===== src/rtl/conv_pkg.sv =====
// Shared convolution-pipeline constants and types used by conv1 and relu_pool2.
package conv_pkg;

  // Default feature-map geometry and requantization shift
  localparam int IMG_W_DEF = 26;
  localparam int IMG_H_DEF = 26;
  localparam int SHIFT_DEF = 12;

  // Datapath widths: 32-bit accumulator in, Q-format 16-bit out
  localparam int DIN_W  = 32;
  localparam int DOUT_W = 16;

  // Largest positive value representable on the 16-bit signed output
  localparam logic [DIN_W-1:0] SAT_MAX = 32'd32767;

  typedef logic [DIN_W-1:0]  acc_t;
  typedef logic [DOUT_W-1:0] q_t;

endpackage


===== src/rtl/pool_line_buf.sv =====
// Line buffer holding one row of horizontal pair maxima for 2x2 pooling.
// Write is registered; read is combinational so the odd row can combine in the same cycle.
module pool_line_buf
  import conv_pkg::*;
#(
  parameter int DEPTH = 13,
  parameter int AW    = 4
) (
  input  logic          clk,
  input  logic          we,
  input  logic [AW-1:0] waddr,
  input  acc_t          wdata,
  input  logic [AW-1:0] raddr,
  output acc_t          rdata
);

  // No reset: every entry is written on the even row before the odd row reads it
  acc_t mem_q [0:DEPTH-1];

  // Store one pair maximum per even-row pair
  always_ff @(posedge clk) begin
    if (we) begin
      mem_q[waddr] <= wdata;
    end
  end

  assign rdata = mem_q[raddr];

endmodule


===== src/rtl/relu_pool2.sv =====
// ReLU followed by 2x2 max pooling on a raster-order stream, requantized to 16 bits.
// Even rows build horizontal pair maxima into a line buffer; odd rows combine them
// with the current pair and emit one pooled output per 2x2 window.
module relu_pool2
  import conv_pkg::*;
#(
  parameter int IMG_W = IMG_W_DEF,
  parameter int IMG_H = IMG_H_DEF,
  parameter int SHIFT = SHIFT_DEF
) (
  input  logic              clk,
  input  logic              reset_n,
  input  logic [DIN_W-1:0]  data_in,
  input  logic              rdata_r,
  output logic [DOUT_W-1:0] data_out,
  output logic              wdata_r,
  output logic              frame_done
);

  localparam int CW       = (IMG_W > 1) ? $clog2(IMG_W) : 1;
  localparam int RW       = (IMG_H > 1) ? $clog2(IMG_H) : 1;
  localparam int LB_DEPTH = IMG_W / 2;
  localparam int AW       = (LB_DEPTH > 1) ? $clog2(LB_DEPTH) : 1;

  localparam logic [CW-1:0] COL_LAST = CW'(IMG_W - 1);
  localparam logic [RW-1:0] ROW_LAST = RW'(IMG_H - 1);

  logic [CW-1:0]     col_q, col_d;
  logic [RW-1:0]     row_q, row_d;
  acc_t              pair_q, pair_d;
  logic [DOUT_W-1:0] data_out_q, data_out_d;
  logic              wdata_q, wdata_d;
  logic              frame_done_q, frame_done_d;

  acc_t          relu_val;
  acc_t          pair_max;
  acc_t          lb_rdata;
  acc_t          win_max;
  acc_t          shifted;
  q_t            sat_val;
  logic          lb_we;
  logic [AW-1:0] lb_addr;
  logic          emit;

  // ReLU, pair/window max and saturating requantize; values are non-negative after ReLU
  always_comb begin
    relu_val = data_in[DIN_W-1] ? '0 : data_in;
    pair_max = (pair_q > relu_val) ? pair_q : relu_val;
    win_max  = (lb_rdata > pair_max) ? lb_rdata : pair_max;
    shifted  = win_max >> SHIFT;
    sat_val  = (shifted > SAT_MAX) ? SAT_MAX[DOUT_W-1:0] : shifted[DOUT_W-1:0];
    lb_addr  = AW'(col_q >> 1);
    lb_we    = rdata_r && !row_q[0] && col_q[0];
    emit     = rdata_r && row_q[0] && col_q[0];
  end

  // Raster position advances only on accepted samples and wraps at frame end
  always_comb begin
    col_d = col_q;
    row_d = row_q;
    if (rdata_r) begin
      if (col_q == COL_LAST) begin
        col_d = '0;
        row_d = (row_q == ROW_LAST) ? '0 : row_q + 1'b1;
      end else begin
        col_d = col_q + 1'b1;
      end
    end
  end

  // Even-column sample is held to pair with the following odd-column sample
  always_comb begin
    pair_d = pair_q;
    if (rdata_r && !col_q[0]) begin
      pair_d = relu_val;
    end
  end

  // Output register loads on each completed window and otherwise holds
  always_comb begin
    wdata_d      = emit;
    data_out_d   = emit ? sat_val : data_out_q;
    frame_done_d = emit && (row_q == ROW_LAST) && (col_q == COL_LAST);
  end

  // State registers with asynchronous active-low clear
  always_ff @(posedge clk or negedge reset_n) begin
    if (!reset_n) begin
      col_q        <= '0;
      row_q        <= '0;
      pair_q       <= '0;
      data_out_q   <= '0;
      wdata_q      <= 1'b0;
      frame_done_q <= 1'b0;
    end else begin
      col_q        <= col_d;
      row_q        <= row_d;
      pair_q       <= pair_d;
      data_out_q   <= data_out_d;
      wdata_q      <= wdata_d;
      frame_done_q <= frame_done_d;
    end
  end

  pool_line_buf #(
    .DEPTH (LB_DEPTH),
    .AW    (AW)
  ) u_line_buf (
    .clk   (clk),
    .we    (lb_we),
    .waddr (lb_addr),
    .wdata (pair_max),
    .raddr (lb_addr),
    .rdata (lb_rdata)
  );

  assign data_out   = data_out_q;
  assign wdata_r    = wdata_q;
  assign frame_done = frame_done_q;

endmodule


===== config.mk =====
export PLATFORM = asap7
export DESIGN_NAME = relu_pool2
export DESIGN_NICKNAME = d
export VERILOG_FILES = /design/src/rtl/conv_pkg.sv /design/src/rtl/pool_line_buf.sv /design/src/rtl/relu_pool2.sv
export SDC_FILE = /design/constraint.sdc
export NUM_CORES = 1
export LEC_CHECK = 0
export BUFFER_PORTS_ARGS = -buffer_cell BUFx2_ASAP7_75t_R
export CAP_MARGIN = 20
export CORE_ASPECT_RATIO = 1.4
export CORE_MARGIN = 1
export CORE_UTILIZATION = 57
export CORNER = BC
export CTS_CLUSTER_SIZE = 25
export DETAILED_ROUTE_END_ITERATION = 8
export GPL_TIMING_DRIVEN = 0
export PLACE_DENSITY = 0.82
export SYNTH_ARGS = -nofsm -noshare
export SYNTH_HDL_FRONTEND = slang
export SYNTH_SLANG_ARGS = --single-unit
export TNS_END_PERCENT = 50

===== constraint.sdc =====
# times in ps, capacitances in fF
create_clock -name clk -period 460 [get_ports clk]
set_input_delay 92 -clock clk [delete_from_list [all_inputs] [get_ports clk]]
set_output_delay 92 -clock clk [all_outputs]
set_load 2 [all_outputs]

===== asap7_excerpts/config.mk =====
# From asap7/config.mk (excerpt)
# The design's config.mk overrides what is set with ?=.
export DONT_USE_CELLS          = *x1p*_ASAP7* *xp*_ASAP7*
export DONT_USE_CELLS          += SDF* ICG*
export PLACE_DENSITY ?= 0.60
export MIN_ROUTING_LAYER       ?= M2
export MIN_CLK_ROUTING_LAYER   ?= M4
export MAX_ROUTING_LAYER       ?= M7

===== asap7_excerpts/tech.lef =====
# From asap7/lef/asap7_tech_1x_201209.lef (excerpt)
LAYER M2
  TYPE ROUTING ;
  DIRECTION HORIZONTAL ;
  WIDTH 0.018 ;
  PITCH 0.045 0.036 ;
END M2
LAYER M3
  TYPE ROUTING ;
  DIRECTION VERTICAL ;
  PITCH 0.036 ;
  WIDTH 0.018 ;
END M3
LAYER M4
  TYPE ROUTING ;
  DIRECTION HORIZONTAL ;
  PITCH 0.048 ;
  WIDTH 0.024 ;
END M4
LAYER M5
  TYPE ROUTING ;
  DIRECTION VERTICAL ;
  PITCH 0.048 ;
  WIDTH 0.024 ;
END M5
LAYER M6
  TYPE ROUTING ;
  DIRECTION HORIZONTAL ;
  PITCH 0.064 ;
  WIDTH 0.032 ;
END M6
LAYER M7
  TYPE ROUTING ;
  DIRECTION VERTICAL ;
  PITCH 0.064 ;
  WIDTH 0.032 ;
  TYPE ROUTING ;
  DIRECTION VERTICAL ;
END M7
# From asap7/lef/asap7sc7p5t_28_R_1x_220121a.lef (excerpt)
SITE asap7sc7p5t
  CLASS CORE ;
  SIZE 0.054 BY 0.270 ;
END asap7sc7p5t

===== asap7_excerpts/setRC.tcl =====
# From asap7/setRC.tcl (excerpt)
# kohm/um and fF/um, for estimates until the routed wires are extracted.
set_layer_rc -layer M2 -resistance 4.62311E-02 -capacitance 1.84542E-01
set_layer_rc -layer M3 -resistance 3.63251E-02 -capacitance 1.53955E-01
set_layer_rc -layer M4 -resistance 2.03083E-02 -capacitance 1.89434E-01
set_layer_rc -layer M5 -resistance 1.93005E-02 -capacitance 1.71593E-01
set_layer_rc -layer M6 -resistance 1.18619E-02 -capacitance 1.76146E-01
set_layer_rc -layer M7 -resistance 1.25311E-02 -capacitance 1.47030E-01
set_wire_rc -signal -resistance 3.23151E-02 -capacitance 1.73323E-01
set_wire_rc -clock -resistance 5.13971E-02 -capacitance 1.44549E-01

===== asap7_excerpts/cells.lib =====
/* An excerpt, not the whole library; the values are those that the flow read. It holds, for a
   selection of cell families, the type with the most instances after synthesis of run 1. Some cells
   of the worst setup path after layout of run 1 are included. Some of that path's arcs have their
   delay table, with only the index points near the path's slews and loads. Where several tables fit
   an arc's edges, the slowest sets its delay; tables that set no delay on this path are left out.
   All files have the units and conditions of the first. Everything else is left out. */
/* asap7/lib/NLDM/asap7sc7p5t_AO_RVT_FF_nldm_211120.lib.gz */
library (asap7sc7p5t_AO_RVT_FF_nldm_211120) {
  delay_model : table_lookup;
  capacitive_load_unit (1,ff);
  leakage_power_unit : "1pW";
  time_unit : "1ps";
  voltage_unit : "1V";
  nom_temperature : 0;
  nom_voltage : 0.77;
  operating_conditions (PVT_0P77V_0C) {
    process : 1;
    temperature : 0;
    voltage : 0.77;
  }
  lu_table_template (delay_template_7x7_x1) {
    variable_1 : input_net_transition;
    variable_2 : total_output_net_capacitance;
  }
  cell (AO21x1_ASAP7_75t_R) {
    area : 0.08748;
    leakage_power () {
      value : 82.0151;
    }
    pin (Y) {
      direction : output;
      function : "(A1 * A2) + (B)";
    }
    pin (A1) {
      direction : input;
      capacitance : 0.620008;
      rise_capacitance : 0.620008;
      fall_capacitance : 0.611597;
    }
    pin (A2) {
      direction : input;
      capacitance : 0.634173;
      rise_capacitance : 0.634173;
      fall_capacitance : 0.634001;
    }
    pin (B) {
      direction : input;
      capacitance : 0.634463;
      rise_capacitance : 0.626818;
      fall_capacitance : 0.634463;
    }
  }
  cell (AOI21x1_ASAP7_75t_R) {
    area : 0.11664;
    pin (Y) {
      direction : output;
      function : "(!A1 * !B) + (!A2 * !B)";
      timing () {
        related_pin : "B";
        timing_sense : negative_unate;
        timing_type : combinational;
        when : "(A1 * !A2)";
        cell_rise (delay_template_7x7_x1) {
          index_1 ("10, 20");
          index_2 ("2.88, 5.76");
          values ( \
            "14.6989, 22.0752", \
            "17.8818, 25.2913" \
          );
        }
      }
    }
    pin (A1) {
      direction : input;
      capacitance : 1.23979;
      rise_capacitance : 1.22328;
      fall_capacitance : 1.23979;
    }
    pin (A2) {
      direction : input;
      capacitance : 1.08977;
      rise_capacitance : 1.08884;
      fall_capacitance : 1.08977;
    }
    pin (B) {
      direction : input;
      capacitance : 1.24162;
      rise_capacitance : 1.24162;
      fall_capacitance : 1.23913;
    }
  }
}
/* asap7/lib/NLDM/asap7sc7p5t_INVBUF_RVT_FF_nldm_220122.lib.gz */
library (asap7sc7p5t_INVBUF_RVT_FF_nldm_211120) {
  lu_table_template (delay_template_7x7_x1) {
    variable_1 : input_net_transition;
    variable_2 : total_output_net_capacitance;
  }
  cell (BUFx2_ASAP7_75t_R) {
    area : 0.0729;
    leakage_power () {
      value : 86.9786;
    }
    pin (Y) {
      direction : output;
      function : "A";
    }
    pin (A) {
      direction : input;
      capacitance : 0.577042;
      rise_capacitance : 0.577042;
      fall_capacitance : 0.576706;
    }
  }
  cell (BUFx3_ASAP7_75t_R) {
    area : 0.08748;
    pin (Y) {
      direction : output;
      function : "A";
      timing () {
        related_pin : "A";
        timing_sense : positive_unate;
        timing_type : combinational;
        cell_rise (delay_template_7x7_x1) {
          index_1 ("20, 40, 80");
          index_2 ("1.44, 2.88, 5.76");
          values ( \
            "15.8255, 17.495, 20.3944", \
            "19.397, 21.1285, 24.0605", \
            "24.01, 25.8579, 28.8689" \
          );
        }
      }
    }
    pin (A) {
      direction : input;
      capacitance : 0.693513;
      rise_capacitance : 0.693366;
      fall_capacitance : 0.693513;
    }
  }
}
/* asap7/lib/NLDM/asap7sc7p5t_OA_RVT_FF_nldm_211120.lib.gz */
library (asap7sc7p5t_OA_RVT_FF_nldm_211120) {
  lu_table_template (delay_template_7x7_x1) {
    variable_1 : input_net_transition;
    variable_2 : total_output_net_capacitance;
  }
  cell (OA211x2_ASAP7_75t_R) {
    area : 0.11664;
    pin (Y) {
      direction : output;
      function : "(A1 * B * C) + (A2 * B * C)";
      timing () {
        related_pin : "C";
        timing_sense : positive_unate;
        timing_type : combinational;
        when : "(A1 * A2 * B)";
        cell_fall (delay_template_7x7_x1) {
          index_1 ("10, 20");
          index_2 ("1.44, 2.88");
          values ( \
            "28.6706, 31.5883", \
            "31.9513, 34.8739" \
          );
        }
      }
    }
    pin (A1) {
      direction : input;
      capacitance : 0.541166;
      rise_capacitance : 0.536639;
      fall_capacitance : 0.541166;
    }
    pin (A2) {
      direction : input;
      capacitance : 0.570419;
      rise_capacitance : 0.570067;
      fall_capacitance : 0.570419;
    }
    pin (B) {
      direction : input;
      capacitance : 0.437017;
      rise_capacitance : 0.437017;
      fall_capacitance : 0.430291;
    }
    pin (C) {
      direction : input;
      capacitance : 0.447261;
      rise_capacitance : 0.447261;
      fall_capacitance : 0.439142;
    }
  }
  cell (OA21x2_ASAP7_75t_R) {
    area : 0.10206;
    leakage_power () {
      value : 118.393;
    }
    pin (Y) {
      direction : output;
      function : "(A1 * B) + (A2 * B)";
    }
    pin (A1) {
      direction : input;
      capacitance : 0.618357;
      rise_capacitance : 0.61012;
      fall_capacitance : 0.618357;
    }
    pin (A2) {
      direction : input;
      capacitance : 0.64849;
      rise_capacitance : 0.64849;
      fall_capacitance : 0.648421;
    }
    pin (B) {
      direction : input;
      capacitance : 0.636321;
      rise_capacitance : 0.636321;
      fall_capacitance : 0.629252;
    }
  }
}
/* asap7/lib/NLDM/asap7sc7p5t_SIMPLE_RVT_FF_nldm_211120.lib.gz */
library (asap7sc7p5t_SIMPLE_RVT_FF_nldm_250407) {
  lu_table_template (delay_template_7x7) {
    variable_1 : input_net_transition;
    variable_2 : total_output_net_capacitance;
  }
  cell (NAND2x1_ASAP7_75t_R) {
    area : 0.08748;
    cell_leakage_power : 73.0228;
    leakage_power () {
      value : 73.0228;
    }
    pin (Y) {
      direction : output;
      function : "(!A) + (!B)";
    }
    pin (A) {
      direction : input;
      capacitance : 1.07898;
      rise_capacitance : 1.07898;
      fall_capacitance : 1.04531;
    }
    pin (B) {
      direction : input;
      capacitance : 1.08055;
      rise_capacitance : 1.07894;
      fall_capacitance : 1.08055;
    }
  }
  cell (XNOR2x2_ASAP7_75t_R) {
    area : 0.16038;
    pin (Y) {
      direction : output;
      function : "(A * B) + (!A * !B)";
      timing () {
        related_pin : "A";
        timing_sense : non_unate;
        timing_type : combinational;
        cell_rise (delay_template_7x7) {
          index_1 ("20, 40, 80");
          index_2 ("1.44, 2.88");
          values ( \
            "23.9129, 26.1828", \
            "26.8231, 29.0927", \
            "31.0096, 33.2846" \
          );
        }
      }
    }
    pin (A) {
      direction : input;
      capacitance : 1.08224;
      rise_capacitance : 1.07583;
      fall_capacitance : 1.08224;
    }
    pin (B) {
      direction : input;
      capacitance : 1.01434;
      rise_capacitance : 1.01434;
      fall_capacitance : 0.918217;
    }
  }
}
/* asap7/lib/NLDM/asap7sc7p5t_SEQ_RVT_FF_nldm_220123.lib */
library (asap7sc7p5t_SEQ_RVT_FF_nldm_220123) {
  lu_table_template (delay_template_7x7) {
    variable_1 : input_net_transition;
    variable_2 : total_output_net_capacitance;
  }
  cell (DFFASRHQNx1_ASAP7_75t_R) {
    area : 0.37908;
    pin (QN) {
      direction : output;
      function : "IQN";
      timing () {
        related_pin : "CLK";
        timing_sense : non_unate;
        timing_type : rising_edge;
        cell_fall (delay_template_7x7) {
          index_1 ("5, 10, 20");
          index_2 ("0.72, 1.44, 2.88");
          values ( \
            "36.5224, 40.4407, 46.7566", \
            "38.0546, 41.9779, 48.2945", \
            "40.8568, 44.7739, 51.0991" \
          );
        }
      }
    }
    pin (CLK) {
      direction : input;
      capacitance : 0.503152;
      rise_capacitance : 0.503152;
      fall_capacitance : 0.502958;
    }
    pin (D) {
      direction : input;
      capacitance : 0.623429;
      rise_capacitance : 0.623429;
      fall_capacitance : 0.620511;
    }
    pin (RESETN) {
      direction : input;
      capacitance : 0.802909;
      rise_capacitance : 0.802909;
      fall_capacitance : 0.800303;
    }
    pin (SETN) {
      direction : input;
      capacitance : 1.16446;
      rise_capacitance : 1.16211;
      fall_capacitance : 1.16446;
    }
    ff (IQN,IQNN) {
      clear : "!SETN";
      clocked_on : "CLK";
      next_state : "!D";
      preset : "!RESETN";
    }
  }
  cell (DFFHQNx1_ASAP7_75t_R) {
    area : 0.2916;
    leakage_power () {
      value : 150.698;
    }
    pin (QN) {
      direction : output;
      function : "IQN";
    }
    pin (CLK) {
      direction : input;
      capacitance : 0.52201;
      rise_capacitance : 0.517449;
      fall_capacitance : 0.52201;
    }
    pin (D) {
      direction : input;
      capacitance : 0.62135;
      rise_capacitance : 0.62135;
      fall_capacitance : 0.619256;
    }
    ff (IQN,IQNN) {
      clocked_on : "CLK";
      next_state : "!D";
    }
  }
}

# The excerpt's cells in the synthesized netlist of run 1
# synth_cells_by_type
cell	n	total_area_um2
NAND2x1	493	43.128
OA21x2	486	49.601
DFFHQNx1	403	117.515
BUFx2	231	16.840
AO21x1	184	16.096
OA211x2	103	12.014
DFFASRHQNx1	58	21.987
AOI21x1	20	2.333
XNOR2x2	13	2.085
BUFx3	8	0.700
types not in the excerpt (39)	671	68.409
all cells	2670	350.707

# Slew, load and delay along the final worst setup path of run 1
# With extracted wires. A load is pins plus wire; the timer also models wire resistance, so a delay can differ from the table's value at that load.
# layout_path_start
path_kind	reg-to-reg
launch_clock_arrival_ps	77.9
# layout_path_arcs
cell	pins	edge_in_out	wire_delay_in_ps	in_slew_ps	fanout	output_load_fF	cell_delay_ps	t_out_ps
DFFASRHQNx1	CLK -> QN	rise -> fall	0.0	18.9	1	1.43	44.3	122.3
BUFx6f	A -> Y	fall -> fall	0.1	19.0	4	4.00	16.7	139.1
XNOR2x1	A -> Y	fall -> fall	0.2	7.3	1	0.98	14.4	153.6
OR4x1	D -> Y	fall -> fall	0.1	11.4	1	0.74	26.6	180.3
OA211x2	C -> Y	fall -> fall	0.1	10.3	1	0.89	27.7	208.0
OR4x1	A -> Y	fall -> fall	0.1	9.7	1	1.22	24.6	232.7
OR3x1	A -> Y	fall -> fall	0.2	12.6	2	2.87	26.5	259.4
AO211x2	B -> Y	fall -> fall	0.6	19.8	3	4.04	24.0	284.0
AND2x4	B -> Y	fall -> fall	0.7	15.3	7	7.32	19.5	304.2
BUFx3	A -> Y	fall -> fall	0.7	13.6	10	10.86	22.5	327.4
OAI21x1	A2 -> Y	fall -> rise	2.2	23.8	5	4.63	21.8	351.4
XNOR2x2	A -> Y	rise -> rise	0.4	34.8	1	0.73	24.9	376.7
AND4x1	D -> Y	rise -> rise	0.1	7.3	1	1.39	24.4	401.2
AND4x1	D -> Y	rise -> rise	0.3	14.5	1	2.29	28.2	429.7
NAND2x2	A -> Y	rise -> fall	0.2	20.0	3	3.42	9.9	439.8
OA211x2	C -> Y	fall -> fall	0.7	13.0	1	1.30	29.3	469.8
AOI21x1	B -> Y	fall -> rise	0.1	10.7	3	3.69	16.7	486.6
BUFx3	A -> Y	rise -> rise	0.5	27.9	5	5.70	21.3	508.4
OA31x2	A2 -> Y	rise -> rise	1.2	16.0	1	1.03	21.7	531.3
# layout_path_end
t_arrival_ps	531.5
required_time_ps	520.1
slack_ps	-11.4

==> flow_metrics.tcl, run 1 <==
set metrics [dict create \
    status "complete, but fails checks" \
    violations "setup timing" \
    drive_gt1_frac 0.4318 \
    critPathTopFamily "simple AND/OR/NAND/NOR gates" \
    cp-end-kind "flop" \
    crit_cells 18 \
    critPathLaunchType "flop" \
    numPortBuffers 51 \
    die_h_um 31.35 \
    p_comb_frac 0.571 \
    hpwl_um 7014 \
    clkLatencyLatePin_ps 78 \
    htreeDepth 1 \
    dpl_worst_slack_ps -141.1 \
    ir_worst_vdd_mv 9.664 \
    power_frac_clock 0.108 \
    fp.dieArea_sq_um 719.8 \
    synth_area_sq_um 350.7 \
    ys_seq_area_frac 0.3978 \
    wl_m2_um 2901 \
    ys_async_sr_fraction 0.1258 \
    dp_cells 2994 \
    cts-buffers-inserted 23 \
    wl_m4_um 1169 \
    crit_chain "BUFx6f, XNOR2x1, OR4x1, OA211x2, OR4x1, OR3x1, AO211x2, AND2x4, BUFx3, OAI21x1, XNOR2x2, AND4x1, AND4x1, NAND2x2, OA211x2, AOI21x1, BUFx3, OA31x2" \
    chipWidth_um 22.96 \
    grt_pass1_vias 23890 \
    syn_avg_cell_area_sq_um 0.1314 \
    clock.fmax_mhz 2121 \
    netSwitchingFraction 0.3846 \
    drtIter0Drc 674 \
    slowest_delay_ps 44 \
    grt_pass1_wl_um 13990 \
    reg2reg_depth 18 \
    hold_path_class "input pin to flop" \
    gp_congestion 0.6644 \
    p_leak_nw 251.2 \
    skew_ps 11.03 \
    p_int_w 0.005986 \
    max_slew_margin 0.2928 \
    synth_top_area_share 0.3351 \
    criticalPathCategory "flop to flop" \
    ctsHoldBuffers 0 \
    synth_warnings 1 \
    start_util 0.5755 \
    cp.required_ps 520 \
    finalMaxSlewViolations 0 \
    cts.path.max_buffers 3 \
    setup_violations 15 \
    arrival_ps 531 \
    cts_tree "built" \
    fin_ws_ps -11.40 \
    maxCapViolations 0 \
    synth.distinct_cells 49 \
    switchingPower_w 0.003742 \
    worst-path-buf-inv 3 \
    num_vias 26970 \
    rsz0062_at_grt "yes" \
    track_usage 0.1561 \
    tightest_slew_ps 226.3 \
    vias_per_cell 8.735 \
    area_growth_pct 8.972 \
    synth_area_leaders "DFFHQNx1 (34%), OA21x2 (14%), NAND2x1 (12%)" \
    nNetsFinal 2898 \
    fin_crit_sh 1.025 \
    io_pins 53 \
    yosysTopAreaCell "DFFHQNx1" \
    ys.flop_type "DFFHQNx1" \
    finalCriticalPeriod_ps 471.4 \
    cts_sinks 461 \
    layout_common_cells "NAND2x1 (486), OA21x2 (486), DFFHQNx1 (403), BUFx2 (230), AO21x1 (184)" \
    power_per_cell_area_mw_per_mm2 25450 \
    coreArea_sq_um 609.4 \
    antenna_cells 0 \
    ctsRootBufferMaster "BUFx8" \
    hold_depth 3 \
    path_clk_slew_ps 19 \
    hold_violations 0 \
    drt_pass1_iterations 4 \
    wirelength_um 9670 \
    synth_cells 2670 \
    layoutNonFillerInstCount 3088 \
    cp_slowest_cell "DFFASRHQNx1" \
    m3_length_um 5166 \
    grt_max_degree 59 \
    p_seq_frac 0.321 \
    ys_seq_elements 461 \
    overflow 0 \
    detail_route.wl_per_cell_um 3.131 \
    crit_fanout 10 \
    drcViolationCount 0 \
    drtAntennaViolNets 0 \
    tns_ps -126.4 \
    num_rows 108 \
]
## stage by stage
| stage | instance area [sq um] | hold slack (ps) | utilization | total power, W |
|---|---|---|---|---|
| after CTS | 380.3 | 33.92 | 0.6241 | 0.009537 |
| final | 382.2 | 34.46 | 0.6271 | 0.009728 |
| after global routing | 382.2 | 33.57 | 0.6271 | 0.009896 |
| after global placement | 364.6 | 38.16 | 0.5983 | 0.008200 |
| after floorplan | 354.6 | 36.88 | - | 0.007446 |
| after detailed placement | 364.6 | 39.16 | 0.5983 | 0.008258 |
## worst register-to-register path, stage delays in order, from the launching register on
cell         delay, ps
DFFASRHQNx1         44
BUFx6f              17
XNOR2x1             15
OR4x1               27
OA211x2             28
OR4x1               25
OR3x1               27
AO211x2             25
AND2x4              20
BUFx3               23
OAI21x1             24
XNOR2x2             25
AND4x1              24
AND4x1              28
NAND2x2             10
OA211x2             30
AOI21x1             17
BUFx3               22
OA31x2              23
## synth_stat cells, types with 2 or more instances
cell	n
AOI221x1	2
NOR2x1	33
AND5x2	2
AOI21x1	20
OA31x2	17
BUFx3	8
AO22x1	6
AO21x1	184
NOR3x1	7
DFFASRHQNx1	58
OR4x1	36
OAI21x1	46
OA22x2	32
AO221x1	9
OA222x2	21
OR3x1	70
BUFx2	231
XOR2x2	2
AOI22x1	5
AO21x2	2
NAND2x1	493
AOI211x1	18
INVx1	108
OR2x2	22
AND3x1	43
DFFHQNx1	403
OR5x1	4
AND4x1	20
NAND3x1	2
AND5x1	5
AND2x2	122
BUFx6f	4
AO32x1	5
OA211x2	103
OAI22x1	6
XNOR2x2	13
MAJx2	9
AO31x2	2
XNOR2x1	2
OA21x2	486
## layout make-up
class | count | area, sq um
fill | 2998 | 227.2
multi-input combinational | 1854 | 189.1
sequential | 461 | 139.5
buffer | 242 | 21.08
timing repair buffer | 113 | 9.462
clock buffer | 30 | 8.179
tap | 216 | 6.299
inverter | 109 | 5.220
tie | 59 | 2.581
clock inverter | 4 | 0.7144
## cell families (layout without fill, tap and decap cells)
| group | Yosys count | in the layout | share of synthesized area |
|---|---|---|---|
| DFF | 461 | 461 | 0.3978 |
| AOI/OAI and AO/OA | 967 | 967 | 0.3038 |
| adders and majority gates | 9 | 9 | 0.003367 |
| buffers and inverters | 353 | 498 | 0.06569 |
| and+or+nand+nor | 860 | 860 | 0.2208 |
| other | 2 | 59 | 0.0002494 |
| xor gates and xnor gates | 18 | 18 | 0.008356 |
## metal layers
metal   GRT usage  part of all wire
M6     0.00008638           0.00010
M4        0.01835              0.12
M3         0.3577              0.53
M7      0.0002339           0.00010
M5        0.04707             0.044
M2         0.3284              0.30
## power groups by stage
stage	Clock (W)	Combinational, W	Sequential (W)
after global placement	0	0.00503	0.00317
after CTS	0.00104	0.00537	0.00312
after global routing	0.00108	0.00566	0.00315
final	0.00105	0.00555	0.00313
after floorplan	0	0.00433	0.00312
after detailed placement	0	0.00508	0.00318
## registers in the layout (all words and copies together) (netlist names)
signal / count
u_line_buf.mem_q: 403
pair_q: 31
data_out: 15
col_q: 5
row_q: 5
frame_done: 1
wdata_r: 1
## timing repair
item                                    4_1_cts  5_1_grt
pin swaps                                    23       19
cloned                                        2        2
setup buffers                                44       14
endpoints found under the setup margin       15       15
gates resized for setup                     109       17
## final timing paths
check	slack, ps	startpoint	to
min in group asynchronous	43	reset_n	pair_q[21]
setup reg to reg	-11	pair_q[23]	data_out[7]
setup / recovery	-11	pair_q[23]	data_out[7]
hold reg to reg	39	row_q[4]	row_q[4]
max in group asynchronous	352	reset_n	pair_q[5]
hold / removal	34	data_in[20]	pair_q[20]
No activity file was read; power rests on OpenSTA's default activity.
==> run 2: changes to the inputs <==
- CORE_UTILIZATION: 57 -> 50
- PLACE_DENSITY: 0.82 -> 0.74
- TNS_END_PERCENT: 50 -> unset
==> flow_metrics.tcl, run 2 (synthesized netlist as in run 1, its figures left out) <==
set metrics [dict create \
    drtAntennaViolNets 0 \
    cp_slowest_cell "DFFASRHQNx1" \
    worstSetupStartpoint "col_q[2]" \
    htreeDepth 1 \
    num_vias 26830 \
    cpMostUsedCell "BUFx4f" \
    slowest_delay_ps 44 \
    drt_pass1_iterations 4 \
    m3_length_um 5390 \
    wl_m4_um 1015 \
    power_frac_clock 0.109 \
    finalCriticalPeriod_ps 470.4 \
    max_slew_margin 0.2996 \
    clkLatencyLatePin_ps 77 \
    ctsHoldBuffers 0 \
    p_leak_nw 252.4 \
    maxCapViolations 0 \
    grt_pass1_wl_um 14380 \
    criticalPathCategory "flop to flop" \
    cts_tree "built" \
    track_usage 0.1442 \
    vias_per_cell 8.614 \
    dpl_worst_slack_ps -143.5 \
    tightest_slew_ps 224.1 \
    die_h_um 33.34 \
    regMostFlops "u_line_buf.mem_q" \
    numPortBuffers 51 \
    wirelength_um 10010 \
    area_growth_pct 9.188 \
    gp_congestion 0.6603 \
    skew_ps 9.298 \
    finish.utilization 0.5516 \
    antenna_cells 0 \
    violations "setup timing" \
    crit_fanout 10 \
    cts-buffers-inserted 23 \
    io_pins 53 \
    drive_gt1_frac 0.4352 \
    ctsRootBufferMaster "BUFx8" \
    netSwitchingFraction 0.3859 \
    status "complete, but fails checks" \
    path_clk_slew_ps 15 \
    power_per_cell_area_mw_per_mm2 25460 \
    layout_common_cells "NAND2x1 (487), OA21x2 (486), DFFHQNx1 (403), BUFx2 (236), AO21x1 (182)" \
    tns_ps -127.8 \
    chipWidth_um 24.38 \
    hold_path_class "input pin to flop" \
    overflow 0 \
    grt_pass1_vias 23820 \
    ir_worst_vdd_mv 7.320 \
    start_util 0.5052 \
    hold_ws_ps 39.00 \
    finalMaxSlewViolations 0 \
    coreArea_sq_um 694.2 \
    rrSetupSlack_ps -10 \
    p_comb_frac 0.571 \
    rr_startpoint "col_q[2]" \
    p_int_w 0.005986 \
    arrival_ps 530 \
    cts.path.max_buffers 3 \
    switchingPower_w 0.003762 \
    crit_chain "BUFx6f, INVx2, NAND2x1, BUFx4f, BUFx4f, BUFx4f, OA22x2, OA211x2, AOI211x1, XNOR2x2, AND5x2, AND4x1, AO22x2, OAI21x1, AOI21x1, BUFx3, OA31x2" \
    hold_violations 0 \
    cp-end-kind "flop" \
    largest_register_ffs 403 \
    hpwl_um 7302 \
    drcViolationCount 0 \
    fin_crit_sh 1.023 \
    grt_max_degree 59 \
    cp.required_ps 520 \
    critPathLaunchType "flop" \
    drtIter0Drc 591 \
    fin_ws_ps -10.42 \
    setup_violations 15 \
    num_rows 115 \
    final_common_cell "NAND2x1" \
    nNetsFinal 2905 \
    detail_route.wl_per_cell_um 3.215 \
    holdCritStartpoint "data_in[20]" \
    cts_sinks 461 \
    wl_m2_um 3158 \
    p_seq_frac 0.320 \
    clock.fmax_mhz 2126 \
    fp.dieArea_sq_um 812.8 \
    rsz0062_at_grt "yes" \
]
run 2: what timing repair did:
item / 4_1_cts / 5_1_grt
pin swaps: 41 / 13
gates cloned: 3 / 0
setup endpoints to repair: 15 / 15
setup buffers: 53 / 13
gates resized for setup: 95 / 13
run 2: through the flow:
stage          total power (W)  cells  instance area, sq um
6_report              0.009749   3114                 382.9
5_1_grt               0.009938   3114                 382.9
4_1_cts               0.009592   3101                 381.4
3_5_place_dp          0.008297   3008                 365.0
3_3_place_gp          0.008237   3008                 365.0
2_1_floorplan         0.007446   2727                 354.6
run 2: worst max-delay path: cells and delay by family, from the launching register on:
family	cells	cell delay (ps)
simple gates	3	69
xor+xnor	1	31
compound gates	7	165
flops	1	44
buf+inv	6	124
run 2: final cells by class:
type	count	area, sq um
Fill cell	3481	311.2
Multi-Input combinational cell	1854	189.1
Sequential cell	461	139.5
Buffer	242	20.54
Timing Repair Buffer	120	10.26
Clock buffer	33	8.442
Tap cell	230	6.707
Inverter	109	5.220
Tie cell	59	2.581
Clock inverter	6	0.5540
run 2: path summary, 6_finish.rpt:
check,to,cells after the start
max in group asynchronous,col_q[2],1
worst min-delay path,pair_q[20],3
worst max-delay path,data_out[10],17
worst max register to register,data_out[10],17
worst min register to register,row_q[4],1
min in group asynchronous,pair_q[21],1
run 2: power by group through the flow:
stage | logic (W) | clock network [W] | registers [W]
floorplan | 0.00433 | 0 | 0.00312
global placement | 0.00507 | 0 | 0.00317
detailed placement | 0.00512 | 0 | 0.00318
CTS | 0.00542 | 0.00106 | 0.00312
global route | 0.00569 | 0.00110 | 0.00315
finish | 0.00556 | 0.00106 | 0.00312
run 2: routing by layer:
layer	global-route usage	share of wire	vias up
M1	-	-	9537
M2	0.2994	0.32	15040
M3	0.3323	0.54	1976
M4	0.02087	0.10	251
M5	0.04068	0.043	14
M6	0	0.00030	10
M7	0.001564	0.0017	-
==> run 3: changes to the inputs <==
- SETUP_SLACK_MARGIN: unset -> 30.0
==> flow_metrics.tcl, run 3 (synthesized netlist as in run 1, its figures left out) <==
set metrics [dict create \
    finalCriticalPeriod_ps 479.3 \
    cp-end-kind "flop" \
    start_util 0.5052 \
    cts.path.max_buffers 3 \
    status "complete, but fails checks" \
    layout_common_cells "NAND2x1 (487), OA21x2 (486), DFFHQNx1 (403), BUFx2 (239), AO21x1 (182)" \
    numPortBuffers 51 \
    clkLatencyLatePin_ps 76 \
    htreeDepth 1 \
    finalMaxSlewViolations 0 \
    p_leak_nw 251.2 \
    fin_ws_ps -19.31 \
    largest_register_ffs 403 \
    cts_sinks 461 \
    cts_tree "built" \
    crit_fanout 10 \
    criticalPathCategory "flop to flop" \
    io_pins 53 \
    hold_ws_ps 38.32 \
    cp.required_ps 520 \
    area_growth_pct 8.847 \
    die_h_um 33.34 \
    power_per_cell_area_mw_per_mm2 25360 \
    num_vias 26670 \
    tightest_slew_ps 223.2 \
    clock.fmax_mhz 2086 \
    num_rows 115 \
    path_clk_slew_ps 15 \
    drive_gt1_frac 0.4322 \
    fp.dieArea_sq_um 812.8 \
    arrival_ps 539 \
    nNetsFinal 2895 \
    regMostFlops "u_line_buf.mem_q" \
    hpwl_um 7302 \
    wirelength_um 9974 \
    hold_violations 0 \
    ctsRootBufferMaster "BUFx8" \
    skew_ps 9.686 \
    fin_crit_sh 1.042 \
    chipWidth_um 24.38 \
    rsz0062_at_grt "yes" \
    drt_pass1_iterations 4 \
    cts-buffers-inserted 23 \
    maxCapViolations 0 \
    drtIter0Drc 587 \
    vias_per_cell 8.593 \
    tns_ps -245.9 \
    power.total_w 0.009681 \
    setup_violations 15 \
    max_slew_margin 0.3025 \
    dpl_worst_slack_ps -143.5 \
    drtAntennaViolNets 0 \
    hold_path_class "input pin to flop" \
    gp_congestion 0.6603 \
    critPathLaunchType "flop" \
    antenna_cells 0 \
    placed_area_sq_um 365.0 \
    track_usage 0.1439 \
    detail_route.wl_per_cell_um 3.213 \
    violations "setup timing" \
    grt_max_degree 59 \
    grt_pass1_wl_um 14360 \
    grt_pass1_vias 23820 \
    coreArea_sq_um 694.2 \
    overflow 0 \
    ir_worst_vdd_mv 7.089 \
    drcViolationCount 0 \
    design_area_sq_um 381.7 \
    final_common_cell "NAND2x1" \
]
==> run 3: layout make-up <==
class                   instances  area, sq um
plain buffers                 244        20.51
clock buffers                  33        8.442
clock inverters                 6       0.5540
fillers                      3474        312.4
inverters                     109        5.205
multi-input cells            1854        189.0
flip-flops and latches        461        139.5
well taps                     230        6.707
tie cells                      59        2.581
repair buffers                108        9.229
==> run 3: path summary, 6_finish.rpt <==
check | from | endpoint | slack, ps | cells past startpoint
max | col_q[2] | data_out[11] | -19 | 16
min | data_in[20] | pair_q[20] | 38 | 3
max reg2reg | col_q[2] | data_out[11] | -19 | 16
min reg2reg | row_q[4] | row_q[4] | 39 | 1
max in group asynchronous | reset_n | col_q[2] | 352 | 1
min in group asynchronous | reset_n | pair_q[21] | 48 | 1
==> run 3: repair_timing <==
item	4_1_cts	5_1_grt
cloned	2	0
setup endpoints to repair	15	15
setup buffers	44	11
pin swaps	34	18
hold buffers	0	0
gates resized for setup	87	9
==> run 3: report_power, final <==
part	internal [W]	leakage, nW	switching [W]
combinational	0.00278	181	0.00272
clock	0.000522	8.71	0.000541
sequential	0.00263	61.1	0.000487
==> run 3: worst max-delay path, cell delays in order (launching register included) <==
cell	delay [ps]
DFFASRHQNx1	44
BUFx6f	16
BUFx4f	22
NAND2x2	17
BUFx4f	25
BUFx2	30
BUFx2	36
OA211x2	33
AOI211x1	34
XNOR2x2	31
AND5x2	31
AND4x1	23
AO22x2	24
OAI21x1	16
AOI21x1	19
BUFx3	22
OA31x2	21
==> run 3: metal layers <==
metal	part of all wire	track usage	vias up	wire [um]
M1	-	-	9515	-
M2	0.31	0.2989	14880	3129
M3	0.54	0.3305	2003	5353
M4	0.10	0.02092	264	1036
M5	0.044	0.04197	8	441
M6	0.00030	0	6	3
M7	0.0011	0.001224	-	11
==> run 3: metrics by stage <==
step / instances / utilization
after global routing: 3104 / 0.5499
after global placement: 3008 / 0.5258
final: 3104 / 0.5499
after CTS: 3093 / 0.5482
after floorplan: 2727 / -
after detailed placement: 3008 / 0.5258
